`config.mk`:
```
export PLATFORM = asap7
export DESIGN_NAME = multicycle_ctrl
export DESIGN_NICKNAME = d
export VERILOG_FILES = /design/src/rtl/multicycle_ctrl.sv
export SDC_FILE = /design/constraint.sdc
export NUM_CORES = 1
export LEC_CHECK = 0
export BUFFER_PORTS_ARGS = -buffer_cell BUFx2_ASAP7_75t_R
export CAP_MARGIN = 5
export CORE_MARGIN = 2.5
export CORE_UTILIZATION = 50
export CORNER = BC
export CTS_CLUSTER_SIZE = 10
export DETAILED_ROUTE_END_ITERATION = 8
export GPL_ROUTABILITY_DRIVEN = 1
export GPL_TIMING_DRIVEN = 0
export HOLD_SLACK_MARGIN = 15.0
export MAX_ROUTING_LAYER = M5
export PLACE_DENSITY = 0.77
export SLEW_MARGIN = 0
export SYNTH_ARGS = -nofsm -noshare
export SYNTH_HDL_FRONTEND = slang
export SYNTH_SLANG_ARGS = --single-unit
export TNS_END_PERCENT = 20
```
`constraint.sdc`:
```
# times in ps, capacitances in fF
create_clock -name clk -period 220 [get_ports clk]
set_input_delay 11 -clock clk [delete_from_list [all_inputs] [get_ports clk]]
set_output_delay 11 -clock clk [all_outputs]
set_load 2 [all_outputs]
```
`src/rtl/multicycle_ctrl.sv`:
```
// Multicycle MIPS-subset control FSM: sequences fetch, decode, execute, memory and
// writeback, with per-request acknowledge timeouts that latch a bus-error halt.
module multicycle_ctrl #(
  parameter int MAX_WAIT = 15
) (
  input  logic       clk,
  input  logic       reset,
  input  logic [5:0] opcode,
  input  logic [5:0] funct,
  input  logic       alu_zero,
  input  logic       imem_ack,
  input  logic       dmem_ack,
  output logic       imem_req,
  output logic       dmem_req,
  output logic       dmem_we,
  output logic       ir_we,
  output logic       pc_we,
  output logic [1:0] pc_sel,
  output logic       rf_we,
  output logic       rf_waddr_sel,
  output logic [1:0] rf_wdata_sel,
  output logic [1:0] imm_sel,
  output logic       alu_src,
  output logic [3:0] alu_op,
  output logic       illegal,
  output logic       bus_err,
  output logic       halted
);

  typedef enum logic [2:0] {FETCH, DECODE, EXEC, MEM, WB, HALT} state_t;

  localparam logic [5:0] OP_R    = 6'b000000;
  localparam logic [5:0] OP_ADDI = 6'b001000;
  localparam logic [5:0] OP_ANDI = 6'b001100;
  localparam logic [5:0] OP_ORI  = 6'b001101;
  localparam logic [5:0] OP_LUI  = 6'b001111;
  localparam logic [5:0] OP_LW   = 6'b100011;
  localparam logic [5:0] OP_SW   = 6'b101011;
  localparam logic [5:0] OP_BEQ  = 6'b000100;
  localparam logic [5:0] OP_BNE  = 6'b000101;
  localparam logic [5:0] OP_J    = 6'b000010;

  localparam logic [3:0] ALU_ADD = 4'b0000;
  localparam logic [3:0] ALU_SUB = 4'b0001;
  localparam logic [3:0] ALU_AND = 4'b0010;
  localparam logic [3:0] ALU_OR  = 4'b0011;
  localparam logic [3:0] ALU_SLT = 4'b0100;

  // Last wait cycle index (counter starts at 0 on the first wait cycle).
  localparam logic [7:0] LAST_WAIT = 8'(MAX_WAIT - 1);

  state_t     state, state_n;
  logic [7:0] wait_cnt;
  logic       timeout;

  logic       legal, is_r, is_lui, is_j, is_lw, is_sw, is_br, is_beq, use_imm;
  logic [3:0] alu_op_dec;
  logic [1:0] imm_dec;

  assign timeout = (wait_cnt == LAST_WAIT);

  always_comb begin
    legal      = 1'b1;
    is_r       = 1'b0;
    is_lui     = 1'b0;
    is_j       = 1'b0;
    is_lw      = 1'b0;
    is_sw      = 1'b0;
    is_br      = 1'b0;
    is_beq     = 1'b0;
    use_imm    = 1'b0;
    alu_op_dec = ALU_ADD;
    imm_dec    = 2'b00;
    case (opcode)
      OP_R: begin
        is_r = 1'b1;
        case (funct)
          6'b100000: alu_op_dec = ALU_ADD;
          6'b100010: alu_op_dec = ALU_SUB;
          6'b100100: alu_op_dec = ALU_AND;
          6'b100101: alu_op_dec = ALU_OR;
          6'b101010: alu_op_dec = ALU_SLT;
          default:   legal      = 1'b0;
        endcase
      end
      OP_ADDI: use_imm = 1'b1;
      OP_ANDI: begin use_imm = 1'b1; alu_op_dec = ALU_AND; imm_dec = 2'b01; end
      OP_ORI:  begin use_imm = 1'b1; alu_op_dec = ALU_OR;  imm_dec = 2'b01; end
      OP_LUI:  is_lui = 1'b1;
      OP_LW:   begin is_lw = 1'b1; use_imm = 1'b1; end
      OP_SW:   begin is_sw = 1'b1; use_imm = 1'b1; end
      OP_BEQ:  begin is_br = 1'b1; is_beq = 1'b1; alu_op_dec = ALU_SUB; end
      OP_BNE:  begin is_br = 1'b1; alu_op_dec = ALU_SUB; end
      OP_J:    is_j = 1'b1;
      default: legal = 1'b0;
    endcase
  end

  always_ff @(posedge clk) begin
    if (reset) begin
      state    <= FETCH;
      wait_cnt <= 8'd0;
    end else begin
      state <= state_n;
      if (state_n != state)
        wait_cnt <= 8'd0;
      else if (state == FETCH || state == MEM)
        wait_cnt <= wait_cnt + 8'd1;
    end
  end

  always_comb begin
    state_n      = state;
    imem_req     = 1'b0;
    dmem_req     = 1'b0;
    dmem_we      = 1'b0;
    ir_we        = 1'b0;
    pc_we        = 1'b0;
    pc_sel       = 2'b00;
    rf_we        = 1'b0;
    rf_waddr_sel = 1'b0;
    rf_wdata_sel = 2'b00;
    imm_sel      = 2'b00;
    alu_src      = 1'b0;
    alu_op       = 4'b0000;
    illegal      = 1'b0;
    bus_err      = 1'b0;
    halted       = 1'b0;
    // Strobes stay quiet for the whole reset cycle so no in-flight write leaks out.
    if (!reset) begin
      case (state)
        FETCH: begin
          imem_req = 1'b1;
          if (imem_ack) begin
            ir_we   = 1'b1;
            pc_we   = 1'b1;
            state_n = DECODE;
          end else if (timeout) begin
            state_n = HALT;
          end
        end
        DECODE: begin
          if (!legal) begin
            illegal = 1'b1;
            state_n = FETCH;
          end else if (is_j) begin
            pc_we   = 1'b1;
            pc_sel  = 2'b10;
            state_n = FETCH;
          end else if (is_lui) begin
            state_n = WB;
          end else begin
            state_n = EXEC;
          end
        end
        EXEC: begin
          alu_op  = alu_op_dec;
          imm_sel = imm_dec;
          alu_src = use_imm;
          if (is_br) begin
            if (is_beq ? alu_zero : !alu_zero) begin
              pc_we  = 1'b1;
              pc_sel = 2'b01;
            end
            state_n = FETCH;
          end else if (is_lw || is_sw) begin
            state_n = MEM;
          end else begin
            state_n = WB;
          end
        end
        MEM: begin
          dmem_req = 1'b1;
          dmem_we  = is_sw;
          if (dmem_ack)
            state_n = is_lw ? WB : FETCH;
          else if (timeout)
            state_n = HALT;
        end
        WB: begin
          rf_we        = 1'b1;
          rf_waddr_sel = is_r;
          rf_wdata_sel = is_lw ? 2'b01 : (is_lui ? 2'b10 : 2'b00);
          state_n      = FETCH;
        end
        HALT: begin
          bus_err = 1'b1;
          halted  = 1'b1;
        end
        default: state_n = FETCH;
      endcase
    end
  end

endmodule

```
==> results by stage, run 1 <==
Worst setup path:
- The signal on the critical path passes through BUFx2 -> AND2x2 -> AO32x1 -> OA31x2 -> OR5x1 -> BUFx6f -> NOR2x2.
- The critical path in this run is classified as reg2reg.
- The worst endpoint required time is 242 ps.
- The startpoint class of the critical path is a flip-flop.
- STA puts the critical path data arrival time at 238 ps.
- The worst setup path is captured at a flip-flop.
- The library cell contributing the largest single delay on the critical path is DFFHQNx1.
- Of all nets on the critical path, the largest fanout is 10.
- For this run, the slowest stage of the critical path takes 42 ps.

Synthesis:
- After synthesis, flip-flops and latches occupy 18.2% of the total area.
- The synthesized cell area is 17.6 sq um.
- The combinational family with the most area after synthesis is simple AND/OR/NAND/NOR gates.
- The mean instance size in the synthesized netlist is 0.112 sq um.
- The synthesized netlist devotes 6.38% of its cell area to XOR and XNOR gates.
- In the synthesized netlist the dominant register cell turns out to be DFFHQNx1.
- The adder-cell share of the synthesized area is 0%.
- For this run, asynchronously set or reset flops after synthesis account for 0%.
- For this run, the number of Yosys warnings is 1.
- Sorting the synthesized cells by area gives the leading types as DFFHQNx1 18%, AND3x1 8.0%, NOR2x2 6.6%.
- The share of the synthesized area in compound gates (AO/OA/AOI/OAI) is 16.9%.
- Counting distinct cell types in the post-synthesis netlist gives 31.
- The register bit count reported by yosys is 11.
- Counting every instance in the synthesized netlist gives 157.
- Summing the areas of all and, or, nand and nor instances in the mapped netlist gives 48.2% of the synthesized area.
- Of all cell types, the one taking the most synthesized area is DFFHQNx1.
- The area fraction of the dominant cell type after synthesis is 18.2%.

Place:
- The total placed instance area is 21.3 sq um.
- The post-DP HPWL is 374 um.
- The count of buffers added on input and output ports is 33.
- The total instance count after detailed placement is 233.
- The placer's final routability congestion estimate is 0.519.

CTS:
- The total number of H-tree levels is 1.
- The number of sinks on the clock net is 11.
- Post-CTS timing repair inserted 0 buffers for setup.
- The number of buffers created by CTS is 3.
- The clock-pin slew of the registers on the worst-case setup and hold paths is 16 ps.
- The clock latency on the worst-skew pair is 30 ps.
- The CTS tree is done.
- The library cell used as clock root buffer is BUFx2.
- The maximum root-to-sink buffer count is 2.

Power:
- Internal power comes to 0.000130 W.
- The net switching power is 0.0000631 W.
- Per report_power, the sequential group accounts for 41.3% of the total.
- The total power is 0.000193 W.
- Of the total power, combinational logic draws 32.8%.
- The leakage power figure is 13.9 nW.
- IR analysis of the VDD net gives a maximum drop of 4340 uV.
- In this run, the clock network consumes 26.0% of the power.
- Dividing total power by cell area gives a power density of 8830 nW/um^2.
- Of the total power, the share spent switching nets is 32.7%.

STA:
- The transition at the pin with the smallest max-transition slack is 48.6 ps.
- The final period demand of the worst path is 216 ps.
- The final-layout worst hold slack is 16.9 ps.
- Based on the critical path, the design can be clocked at up to 4630 MHz.
- The final setup violation count is 0.
- The portion of the clock cycle consumed by the worst path in the final layout is 98.1%.
- The number of hold violations in the final report is 0.
- Summed over all failing endpoints, the final setup total negative slack is 0 ps.
- The worst-case clock skew is 2.11 ps.
- The max-slew violation count is 0.
- Setup repair after global routing left no endpoint under its margin.
- In this run the tightest slew margin relative to its limit is 84.8%.

Final layout:
- Cells with a size suffix above 1 make up 47.2% of the layout.
- The most common cell after layout, fill and taps aside is BUFx2.
- The number of fill cells is 210.
- The number of inserted diodes is 0.
- After routing the design area is 21.8 sq um.
- The final instance count without filler cells is 239.
- In the final design database the tool counted 215 nets.
- In the layout the commonest cells are 44 x BUFx2, 16 x AND3x1, 14 x INVx1, 13 x AND2x2, 11 x DFFHQNx1.
- The area growth from synthesis to layout is 24.1%.

Die:
- In this run the core area contains 21 standard-cell rows.
- The area inside the core boundary is 33.4 sq um.
- The die is 10.9 um wide.
- The die covers 120 sq um.
- The starting density of the core is 52.7%.
- The height of the die is 10.9 um.
- The number of top-level pins is 38.

Run status:
- The run finished with clean final reports.

Routing:
- The antenna violation net count after detailed routing is 0.
- The vias per cell is 6.61.
- Dividing the detail-routed wire length by the instance count gives 1.85 um.
- The routed wire length is 443 um.
- The number of search-and-repair iterations in the first detailed-routing pass is 2.
- For this block, the initial DRC count from the detailed router was 38.
- The total via count in the routed design is 1580.
- The post-route DRC violation count is 0.

Global routing:
- The maximum number of pins on one net before global-route repair is 11.
- The wire length of the first global-routing pass is 703 um.
- The number of global-route vias before repair came to 1488.
- The total overflow left after global routing is 0.
- The total routing resource utilization after global routing is 5.75%.

Flow run:
- The number of maximum-capacitance constraint violations is 0.

Worst hold path:
- The path class of the tightest hold or removal check is in2reg.
-- power by group through the flow --
stage | registers [W] | clock network (W) | logic [W]
3_3_place_gp | 0.0000821 | 0 | 0.0000606
6_report | 0.0000796 | 0.0000501 | 0.0000632
5_1_grt | 0.0000796 | 0.0000522 | 0.0000659
2_1_floorplan | 0.0000820 | 0 | 0.0000465
4_1_cts | 0.0000796 | 0.0000499 | 0.0000625
3_5_place_dp | 0.0000822 | 0 | 0.0000615
-- cell type report --
| class | count | area, sq um | area share [%] |
|---|---|---|---|
| tie cells | 2 | 0.0875 | 0.401 |
| multi-input cells | 117 | 12.7 | 58.2 |
| repair buffers | 35 | 2.55 | 11.7 |
| plain buffers | 10 | 0.919 | 4.21 |
| inverters | 18 | 0.846 | 3.87 |
| well taps | 42 | 1.22 | 5.61 |
| clock buffers | 4 | 0.292 | 1.34 |
| flip-flops and latches | 11 | 3.21 | 14.7 |
-- registers in the layout, summed over array words and instances, names as in the netlist --
signal,flops
wait_cnt,8
state,3
-- worst max-delay path: cells and delay by family (launching register included) --
family                 cells  cell delay (ps)
DFF                        1               42
AOI/OAI and AO/OA          2               45
buffers and inverters      2               50
and+or+nand+nor            3               67
-- metal layers --
| metal | part of all wire [%] | routed length, um | vias up | global-route usage (%) |
|---|---|---|---|---|
| M2 | 37 | 164 | 825 | 8.93 |
| M7 | 0 | 0 | - | - |
| M6 | 0 | 0 | 0 | - |
| M4 | 10 | 45 | 23 | 2.44 |
| M1 | - | - | 635 | - |
| M3 | 46 | 204 | 97 | 8.43 |
| M5 | 6.3 | 28 | 0 | 1.78 |
-- cell usage after synthesis (6+ instances only) --
master,number
AND3x1,16
AND4x1,7
OR3x1,9
NOR2x1,8
NOR2x2,8
DFFHQNx1,11
NAND2x1,9
OA21x2,6
OR4x1,8
INVx1,14
XNOR2x2,6
AND2x2,13
-- path summary, 6_finish.rpt --
check	from	to	slack (ps)	cells past startpoint
worst min register to register	wait_cnt[7]	wait_cnt[7]	53	2
worst max-delay path	state[1]	wait_cnt[5]	4	7
worst max register to register	state[1]	wait_cnt[5]	4	7
worst min-delay path	dmem_ack	state[1]	17	4
-- cells by family (layout without fill, tap and decap cells) --
logic type | after synthesis | in the layout
AOI/OAI and AO/OA | 24 | 24
xor gates and xnor gates | 7 | 7
and+or+nand+nor | 86 | 86
other | 1 | 2
buffers and inverters | 28 | 67
DFF | 11 | 11
-- per-stage QoR --
step                      util [%]  worst slack (ps)
final                         65.4              4.23
after global routing          65.4             0.644
after CTS                     65.1              5.31
after detailed placement      63.7              2.66
after global placement        63.7              4.23
after floorplan                  -              13.7
-- timing repair --
item                                    4_1_cts  5_1_grt
endpoints found under the hold margin         2        0
resized for setup                             0        1
hold buffers                                  2        0
endpoints found under the setup margin        0        4
No activity file was read; power rests on OpenSTA's default activity.
==> inputs of run 2 (changes only) <==
--- a/config.mk
+++ b/config.mk
@@ -8,7 +8,7 @@
 export BUFFER_PORTS_ARGS = -buffer_cell BUFx2_ASAP7_75t_R
 export CAP_MARGIN = 5
 export CORE_MARGIN = 2.5
-export CORE_UTILIZATION = 50
+export CORE_UTILIZATION = 53
 export CORNER = BC
 export CTS_CLUSTER_SIZE = 10
 export DETAILED_ROUTE_END_ITERATION = 8
@@ -16,7 +16,8 @@
 export GPL_TIMING_DRIVEN = 0
 export HOLD_SLACK_MARGIN = 15.0
 export MAX_ROUTING_LAYER = M5
-export PLACE_DENSITY = 0.77
+export PLACE_DENSITY = 0.81
+export RECOVER_POWER = 50
 export SLEW_MARGIN = 0
 export SYNTH_ARGS = -nofsm -noshare
 export SYNTH_HDL_FRONTEND = slang
==> run 2 against run 1 <==
Cell count fell by 0.84%; via count shrank 1.3%; die area shrank 3.1%; worst setup slack better by 2.1 ps; maximum frequency is 1.0% higher; power is essentially flat; global-route usage rose by 0.24 points; clock skew decreased by 0.12 ps; combinational power is 1% lower; critical endpoint is now wait_cnt[2]; largest cell class unchanged.
==> results by stage, run 2 (synthesis gave the netlist of run 1 again) <==
Global routing:
- The total routing resource utilization after global routing is 6.00% (was 5.75%).
- The total congestion overflow after global routing is 0 (unchanged).
- The number of global-route vias before repair is 1459 (was 1488).
- The wire length of the first global-routing pass came to 693 um (was 703 um).
- The maximum number of pins on one net before global-route repair is 11 (unchanged).

CTS:
- The library cell used as clock root buffer is BUFx2 (unchanged).
- The maximum root-to-sink buffer count is 2 (unchanged).
- The number of sinks on the clock net is 11 (unchanged).
- The clock-pin slew of the registers on the worst-case setup and hold paths is 16 ps (about the same).
- The clock latency on the worst-skew pair came to 30 ps (about the same).
- The total number of H-tree levels is 1 (unchanged).
- The number of buffers created by CTS was 3 (unchanged).
- The CTS tree was done (unchanged).

Worst setup path:
- The arrival time at the worst endpoint came to 237 ps (was 238 ps).
- The critical-path maximum fanout is 9 (was 10).
- The library cell contributing the largest single delay on the critical path was DFFHQNx1 (unchanged).
- The critical path's top delay family is simple AND/OR/NAND/NOR gates (unchanged).
- The critical path capture point type is a flip-flop (unchanged).
- The worst endpoint required time is 243 ps (was 242 ps).
- The worst-case register-to-register setup slack is 6 ps (was 4 ps).
- The delay of the slowest cell on the worst path was 35 ps (was 42 ps).
- Chain of cells forming the critical path: BUFx2 -> AND2x2 -> AND2x2 -> AO32x1 -> OA31x2 -> OR5x1 -> BUFx6f -> NOR2x2 (was BUFx2 -> AND2x2 -> AO32x1 -> OA31x2 -> OR5x1 -> BUFx6f -> NOR2x2).
- The startpoint of the most critical register-to-register path was state[2] (was state[1]).
- The worst setup path category is reg2reg (unchanged).
- The startpoint class of the critical path is a flip-flop (unchanged).
- By instance count, the cell type seen most on the critical path is AND2x2.
- The combined buffer and inverter count along the critical path is 2 (unchanged).
- The capture instance of the worst register-to-register path is wait_cnt[2] (was wait_cnt[5]).
- The number of cell instances on the worst register-to-register path is 8 (was 7).

STA:
- The final period demand of the worst path came to 214 ps (was 216 ps).
- The worst-case clock skew was 1.99 ps (was 2.11 ps).
- The transition at the pin with the smallest max-transition slack is 45.2 ps (was 48.6 ps).
- The number of hold violations in the final report came to 0 (unchanged).
- The max-slew violation count is 0 (unchanged).
- The relative slew slack is 85.9% (was 84.8%).
- The final-layout worst hold slack is 17.6 ps (was 16.9 ps).
- The final setup violation count was 0 (unchanged).
- Setup repair after global routing missed its margin: false (unchanged).
- The timing-limited maximum frequency is 4680 MHz (was 4630 MHz).
- The setup TNS after final layout is 0 ps (unchanged).
- The portion of the clock cycle consumed by the worst path in the final layout is 97.1% (was 98.1%).

Final layout:
- The layout cell share with drive strength beyond 1 was 46.7% (was 47.2%).
- The number of flip-flops in the largest register came to 8 (unchanged).
- The largest register by flop count is wait_cnt (unchanged).
- The number of inserted diodes was 0 (unchanged).
- The number of fill cells is 181 (was 210).
- Most used cells in the layout excluding fill and tap cells: 44 x BUFx2, 16 x AND3x1, 14 x INVx1, 13 x AND2x2, 11 x DFFHQNx1 (unchanged).
- The register cell area after layout is 3.21 sq um (unchanged).
- The area growth from synthesis to layout is 23.0% (was 24.1%).
- Registers with the most flip-flops: wait_cnt (8), state (3) (unchanged).
- The most common cell after layout, fill and taps aside is BUFx2 (unchanged).
- The multi-input combinational cell area is 12.6 sq um (was 12.7 sq um).
- The number of nets in the layout was 215 (unchanged).

Routing:
- The total via count in the routed design is 1559 (was 1580).
- The number of DRC markers after the initial detailed-route iteration is 30 (was 38).
- The post-route DRC violation count is 0 (unchanged).
- The M3 routed wirelength is 187 um (was 204 um).
- The routed length on M2 is 162 um (was 164 um).
- The number of search-and-repair iterations in the first detailed-routing pass was 2 (unchanged).
- The antenna violation net count after detailed routing is 0 (unchanged).
- The M4 routed wirelength is 60 um (was 45 um).
- The average wire per cell in the routed design is 1.84 um (was 1.85 um).
- The routed wire length was 435 um (was 443 um).
- The vias per cell was 6.58 (was 6.61).

Die:
- The number of standard-cell rows in the floorplan is 20 (was 21).
- The floorplan die area came to 116 sq um (was 120 sq um).
- The number of top-level pins is 38 (unchanged).
- The width of the die is 10.8 um (was 10.9 um).
- The starting density of the core is 56.9% (was 52.7%).
- The area inside the core boundary is 30.9 sq um (was 33.4 sq um).
- The height of the die is 10.8 um (was 10.9 um).

Place:
- The placer's final routability congestion estimate was 0.541 (was 0.519).
- The post-DP HPWL was 364 um (was 374 um).
- The quantity of I/O buffers inserted on ports is 33 (unchanged).

Power:
- The cell area power density was 8910 nW/um^2 (was 8830 nW/um^2).
- The leakage power figure is 13.8 nW (was 13.9 nW).
- The maximum VDD drop is 5360 uV (was 4340 uV).

Run status:
- Result of the run: finished, final reports clean (unchanged).

Worst hold path:
- The cell depth of the worst min-delay path came to 4 (unchanged).
- The startpoint of the worst hold path is dmem_ack (unchanged).
- The endpoint of the worst hold path is state[1] (unchanged).
- The path class of the lowest-slack min-delay path was in2reg (unchanged).

Flow run:
- The number of maximum-capacitance constraint violations is 0 (unchanged).
[run 2: cell count changes in the layout (fill, tap and decap cells not counted)]
cell | previous run | this run
NAND3x1 | 0 | 1
NAND3x2 | 1 | 0
[run 2: per-layer routing]
layer | vias up | share of wire, % | track usage, %
M2 | 808 | 37 | 10.1
M4 | 21 | 14 | 2.71
M7 | - | 0 | -
M1 | 636 | - | -
M5 | 0 | 5.7 | 1.34
M3 | 94 | 43 | 8.31
M6 | 0 | 0 | -
[run 2: worst max path at each step]
stage	start	endpoint	slack [ps]	cells after the start
2_1_floorplan	state[1]	wait_cnt[1]	14	8
6_report	state[2]	wait_cnt[2]	6	8
3_3_place_gp	state[1]	wait_cnt[1]	4	8
5_1_grt	state[2]	wait_cnt[0]	3	8
3_5_place_dp	state[1]	wait_cnt[1]	5	8
4_1_cts	state[1]	wait_cnt[5]	8	8
[run 2: timing repair]
| item | in CTS | in global routing |
|---|---|---|
| endpoints found under the setup margin | 0 | 3 |
| hold buffers | 2 | 0 |
| endpoints found under the hold margin | 1 | 0 |
| resized for setup | 0 | 2 |
| setup buffers | 0 | 0 |
[run 2: worst reg2reg max path, stage delays in order (launching register included)]
cell and delay [ps]:
DFFHQNx1 35, BUFx2 24, AND2x2 25, AND2x2 16
AO32x1 24, OA31x2 18, OR5x1 33, BUFx6f 21
NOR2x2 11
[run 2: report_power, final]
group / total, W / internal, W / switching [W]
registers: 0.0000796 / 0.0000775 / 0.00000207
logic: 0.0000625 / 0.0000278 / 0.0000347
clock network: 0.0000508 / 0.0000241 / 0.0000267
[run 2: through the flow]
stage / power, W / area [sq um] / worst slack, ps / instances / util [%]
after global routing: 0.000199 / 21.7 / 2.59 / 237 / 70.0
after global placement: 0.000143 / 21.2 / 4.40 / 231 / 68.6
after floorplan: 0.000129 / 17.6 / 13.7 / 158 / -
after CTS: 0.000194 / 21.7 / 7.69 / 237 / 70.0
final: 0.000193 / 21.7 / 6.37 / 237 / 70.0
after detailed placement: 0.000144 / 21.2 / 4.73 / 231 / 68.6
[run 2: area by class of cell]
class                           instances  area share, %
Multi-Input combinational cell        117           58.1
Sequential cell                        11           14.8
Timing Repair Buffer                   35           11.8
Tap cell                               40           5.39
Buffer                                 10           4.24
Inverter                               18           3.91
Clock buffer                            4           1.35
Tie cell                                2          0.404
==> inputs of run 3 (changes only) <==
--- a/config.mk
+++ b/config.mk
@@ -15,7 +15,6 @@
 export GPL_ROUTABILITY_DRIVEN = 1
 export GPL_TIMING_DRIVEN = 0
 export HOLD_SLACK_MARGIN = 15.0
-export MAX_ROUTING_LAYER = M5
 export PLACE_DENSITY = 0.81
 export RECOVER_POWER = 50
 export SLEW_MARGIN = 0
==> run 3 against run 2 <==
Die area unchanged; flip-flop and latch count unchanged; clock power about the same; combinational power about the same; maximum frequency down 0.20%; cell count unchanged; sequential power about the same; power about the same; core utilization unchanged; global-route usage down 1.4 points; register-to-register slack about the same.
==> results by stage, run 3 (synthesis gave the netlist of run 1 again) <==
Run status:
- Result of the run: finished, final reports clean (unchanged).

Final layout:
- The final core area utilization is 70.0% (unchanged).
- The number of inserted diodes is 0 (unchanged).
- Registers with the most flip-flops: wait_cnt (8), state (3) (unchanged).
- The most common cell after layout, fill and taps aside is BUFx2 (unchanged).
- The number of flip-flops in the largest register is 8 (unchanged).
- Most used cells in the layout excluding fill and tap cells: 44 x BUFx2, 16 x AND3x1, 14 x INVx1, 13 x AND2x2, 11 x DFFHQNx1 (unchanged).
- The layout cell share with drive strength beyond 1 is 46.7% (unchanged).
- The final instance count without filler cells is 237 (unchanged).
- The number of nets in the layout is 215 (unchanged).
- The largest register by flop count is wait_cnt (unchanged).
- The area growth from synthesis to layout is 23.0% (unchanged).

CTS:
- The CTS tree is done (unchanged).
- The clock latency on the worst-skew pair was 30 ps (about the same).
- The clock-pin slew of the registers on the worst-case setup and hold paths was 17 ps (was 16 ps).
- The number of sinks on the clock net came to 11 (unchanged).
- The library cell used as clock root buffer is BUFx2 (unchanged).
- The maximum root-to-sink buffer count is 2 (unchanged).
- The post-CTS setup-driven buffer insertion count is 0 (unchanged).
- The number of buffers created by CTS is 3 (unchanged).
- The total number of H-tree levels was 1 (unchanged).

STA:
- The final setup violation count is 0 (unchanged).
- The portion of the clock cycle consumed by the worst path in the final layout is 97.3% (was 97.1%).
- Setup repair after global routing missed its margin: false (unchanged).
- The setup TNS after final layout was 0 ps (unchanged).
- The worst-case clock skew is 2.23 ps (was 1.99 ps).
- The transition at the pin with the smallest max-transition slack came to 45.6 ps (was 45.2 ps).
- The relative slew slack is 85.7% (was 85.9%).
- The timing-limited maximum frequency was 4670 MHz (was 4680 MHz).
- The max-slew violation count came to 0 (unchanged).
- The number of hold violations in the final report was 0 (unchanged).
- The final period demand of the worst path came to 214 ps (about the same).

Worst setup path:
- The worst endpoint required time is 243 ps (about the same).
- The critical path capture point type was a flip-flop (unchanged).
- The startpoint class of the critical path is a flip-flop (unchanged).
- The arrival time at the worst endpoint came to 237 ps (about the same).
- The worst setup path category is reg2reg (unchanged).
- The worst-case register-to-register setup slack is 6 ps (about the same).
- The critical-path maximum fanout was 9 (unchanged).

Die:
- The width of the die is 10.8 um (unchanged).
- The area inside the core boundary is 30.9 sq um (unchanged).
- The number of top-level pins came to 38 (unchanged).
- The starting density of the core is 56.9% (unchanged).
- The number of standard-cell rows in the floorplan is 20 (unchanged).
- The floorplan die area came to 116 sq um (unchanged).
- The height of the die is 10.8 um (unchanged).

Routing:
- The average wire per cell in the routed design is 1.86 um (was 1.84 um).
- The vias per cell is 6.66 (was 6.58).
- The routed wire length is 440 um (was 435 um).
- The number of search-and-repair iterations in the first detailed-routing pass is 2 (unchanged).
- The post-route DRC violation count is 0 (unchanged).
- The antenna violation net count after detailed routing is 0 (unchanged).
- The total via count in the routed design is 1579 (was 1559).
- The number of DRC markers after the initial detailed-route iteration is 27 (was 30).

Power:
- The maximum VDD drop came to 5370 uV (was 5360 uV).
- The leakage power figure is 13.8 nW (unchanged).
- The total power came to 0.000193 W (about the same).
- The cell area power density is 8910 nW/um^2 (about the same).

Flow run:
- The number of maximum-capacitance constraint violations came to 0 (unchanged).

Global routing:
- The maximum number of pins on one net before global-route repair is 11 (unchanged).
- The total congestion overflow after global routing is 0 (unchanged).
- The total routing resource utilization after global routing is 4.60% (was 6.00%).
- The number of global-route vias before repair was 1454 (was 1459).
- The wire length of the first global-routing pass is 694 um (was 693 um).

Worst hold path:
- The path class of the lowest-slack min-delay path was in2reg (unchanged).

Place:
- The total instance count after detailed placement is 231 (unchanged).
- The post-DP HPWL is 364 um (unchanged).
- The placer's final routability congestion estimate is 0.489 (was 0.541).
- The quantity of I/O buffers inserted on ports is 33 (unchanged).
## run 3: critical path: stages, from the launching register on
cell and delay, ps:
DFFHQNx1 35, BUFx2 24, AND2x2 25, AND2x2 16, AO32x1 24, OA31x2 18
OR5x1 33, BUFx6f 21, NOR2x2 9
## run 3: per-layer routing
| metal | track usage [%] | vias up | wire, um |
|---|---|---|---|
| M7 | 0 | - | 0 |
| M6 | 0 | 0 | 0 |
| M5 | 1.34 | 0 | 25 |
| M4 | 2.56 | 23 | 60 |
| M3 | 8.25 | 104 | 189 |
| M2 | 10.4 | 816 | 164 |
| M1 | - | 636 | - |
## run 3: layout make-up
type / count / area [sq um]
tie cells: 2 / 0.0875
inverters: 18 / 0.846
repair buffers: 35 / 2.55
multi-input cells: 117 / 12.6
fillers: 181 / 9.26
clock buffers: 4 / 0.292
well taps: 40 / 1.17
plain buffers: 10 / 0.919
flip-flops and latches: 11 / 3.21
## run 3: where the power goes
| part | internal (W) | leakage [nW] | total, W | switching [W] |
|---|---|---|---|---|
| Sequential | 0.0000775 | 1.81 | 0.0000796 | 0.00000208 |
| Combinational | 0.0000278 | 11.8 | 0.0000626 | 0.0000348 |
| Clock | 0.0000241 | 0.174 | 0.0000507 | 0.0000266 |
## run 3: metrics by stage
stage	worst slack [ps]	hold slack [ps]	area, sq um
floorplan	13.7	23.7	17.6
global placement	4.47	26.2	21.2
detailed placement	4.80	26.9	21.2
CTS	7.76	16.0	21.7
global route	2.59	16.7	21.7
finish	5.95	17.5	21.7
## run 3: repair_timing
action,in CTS,in global routing
resized for setup,0,2
endpoints found under the setup margin,0,3
hold endpoints to repair,1,0
hold buffers,2,0
## run 3: path summary, 6_finish.rpt
| check | cells after the start | endpoint | start |
|---|---|---|---|
| min | 4 | state[1] | dmem_ack |
| max reg2reg | 8 | wait_cnt[2] | state[2] |
| max | 8 | wait_cnt[2] | state[2] |
| min reg2reg | 2 | wait_cnt[7] | wait_cnt[7] |
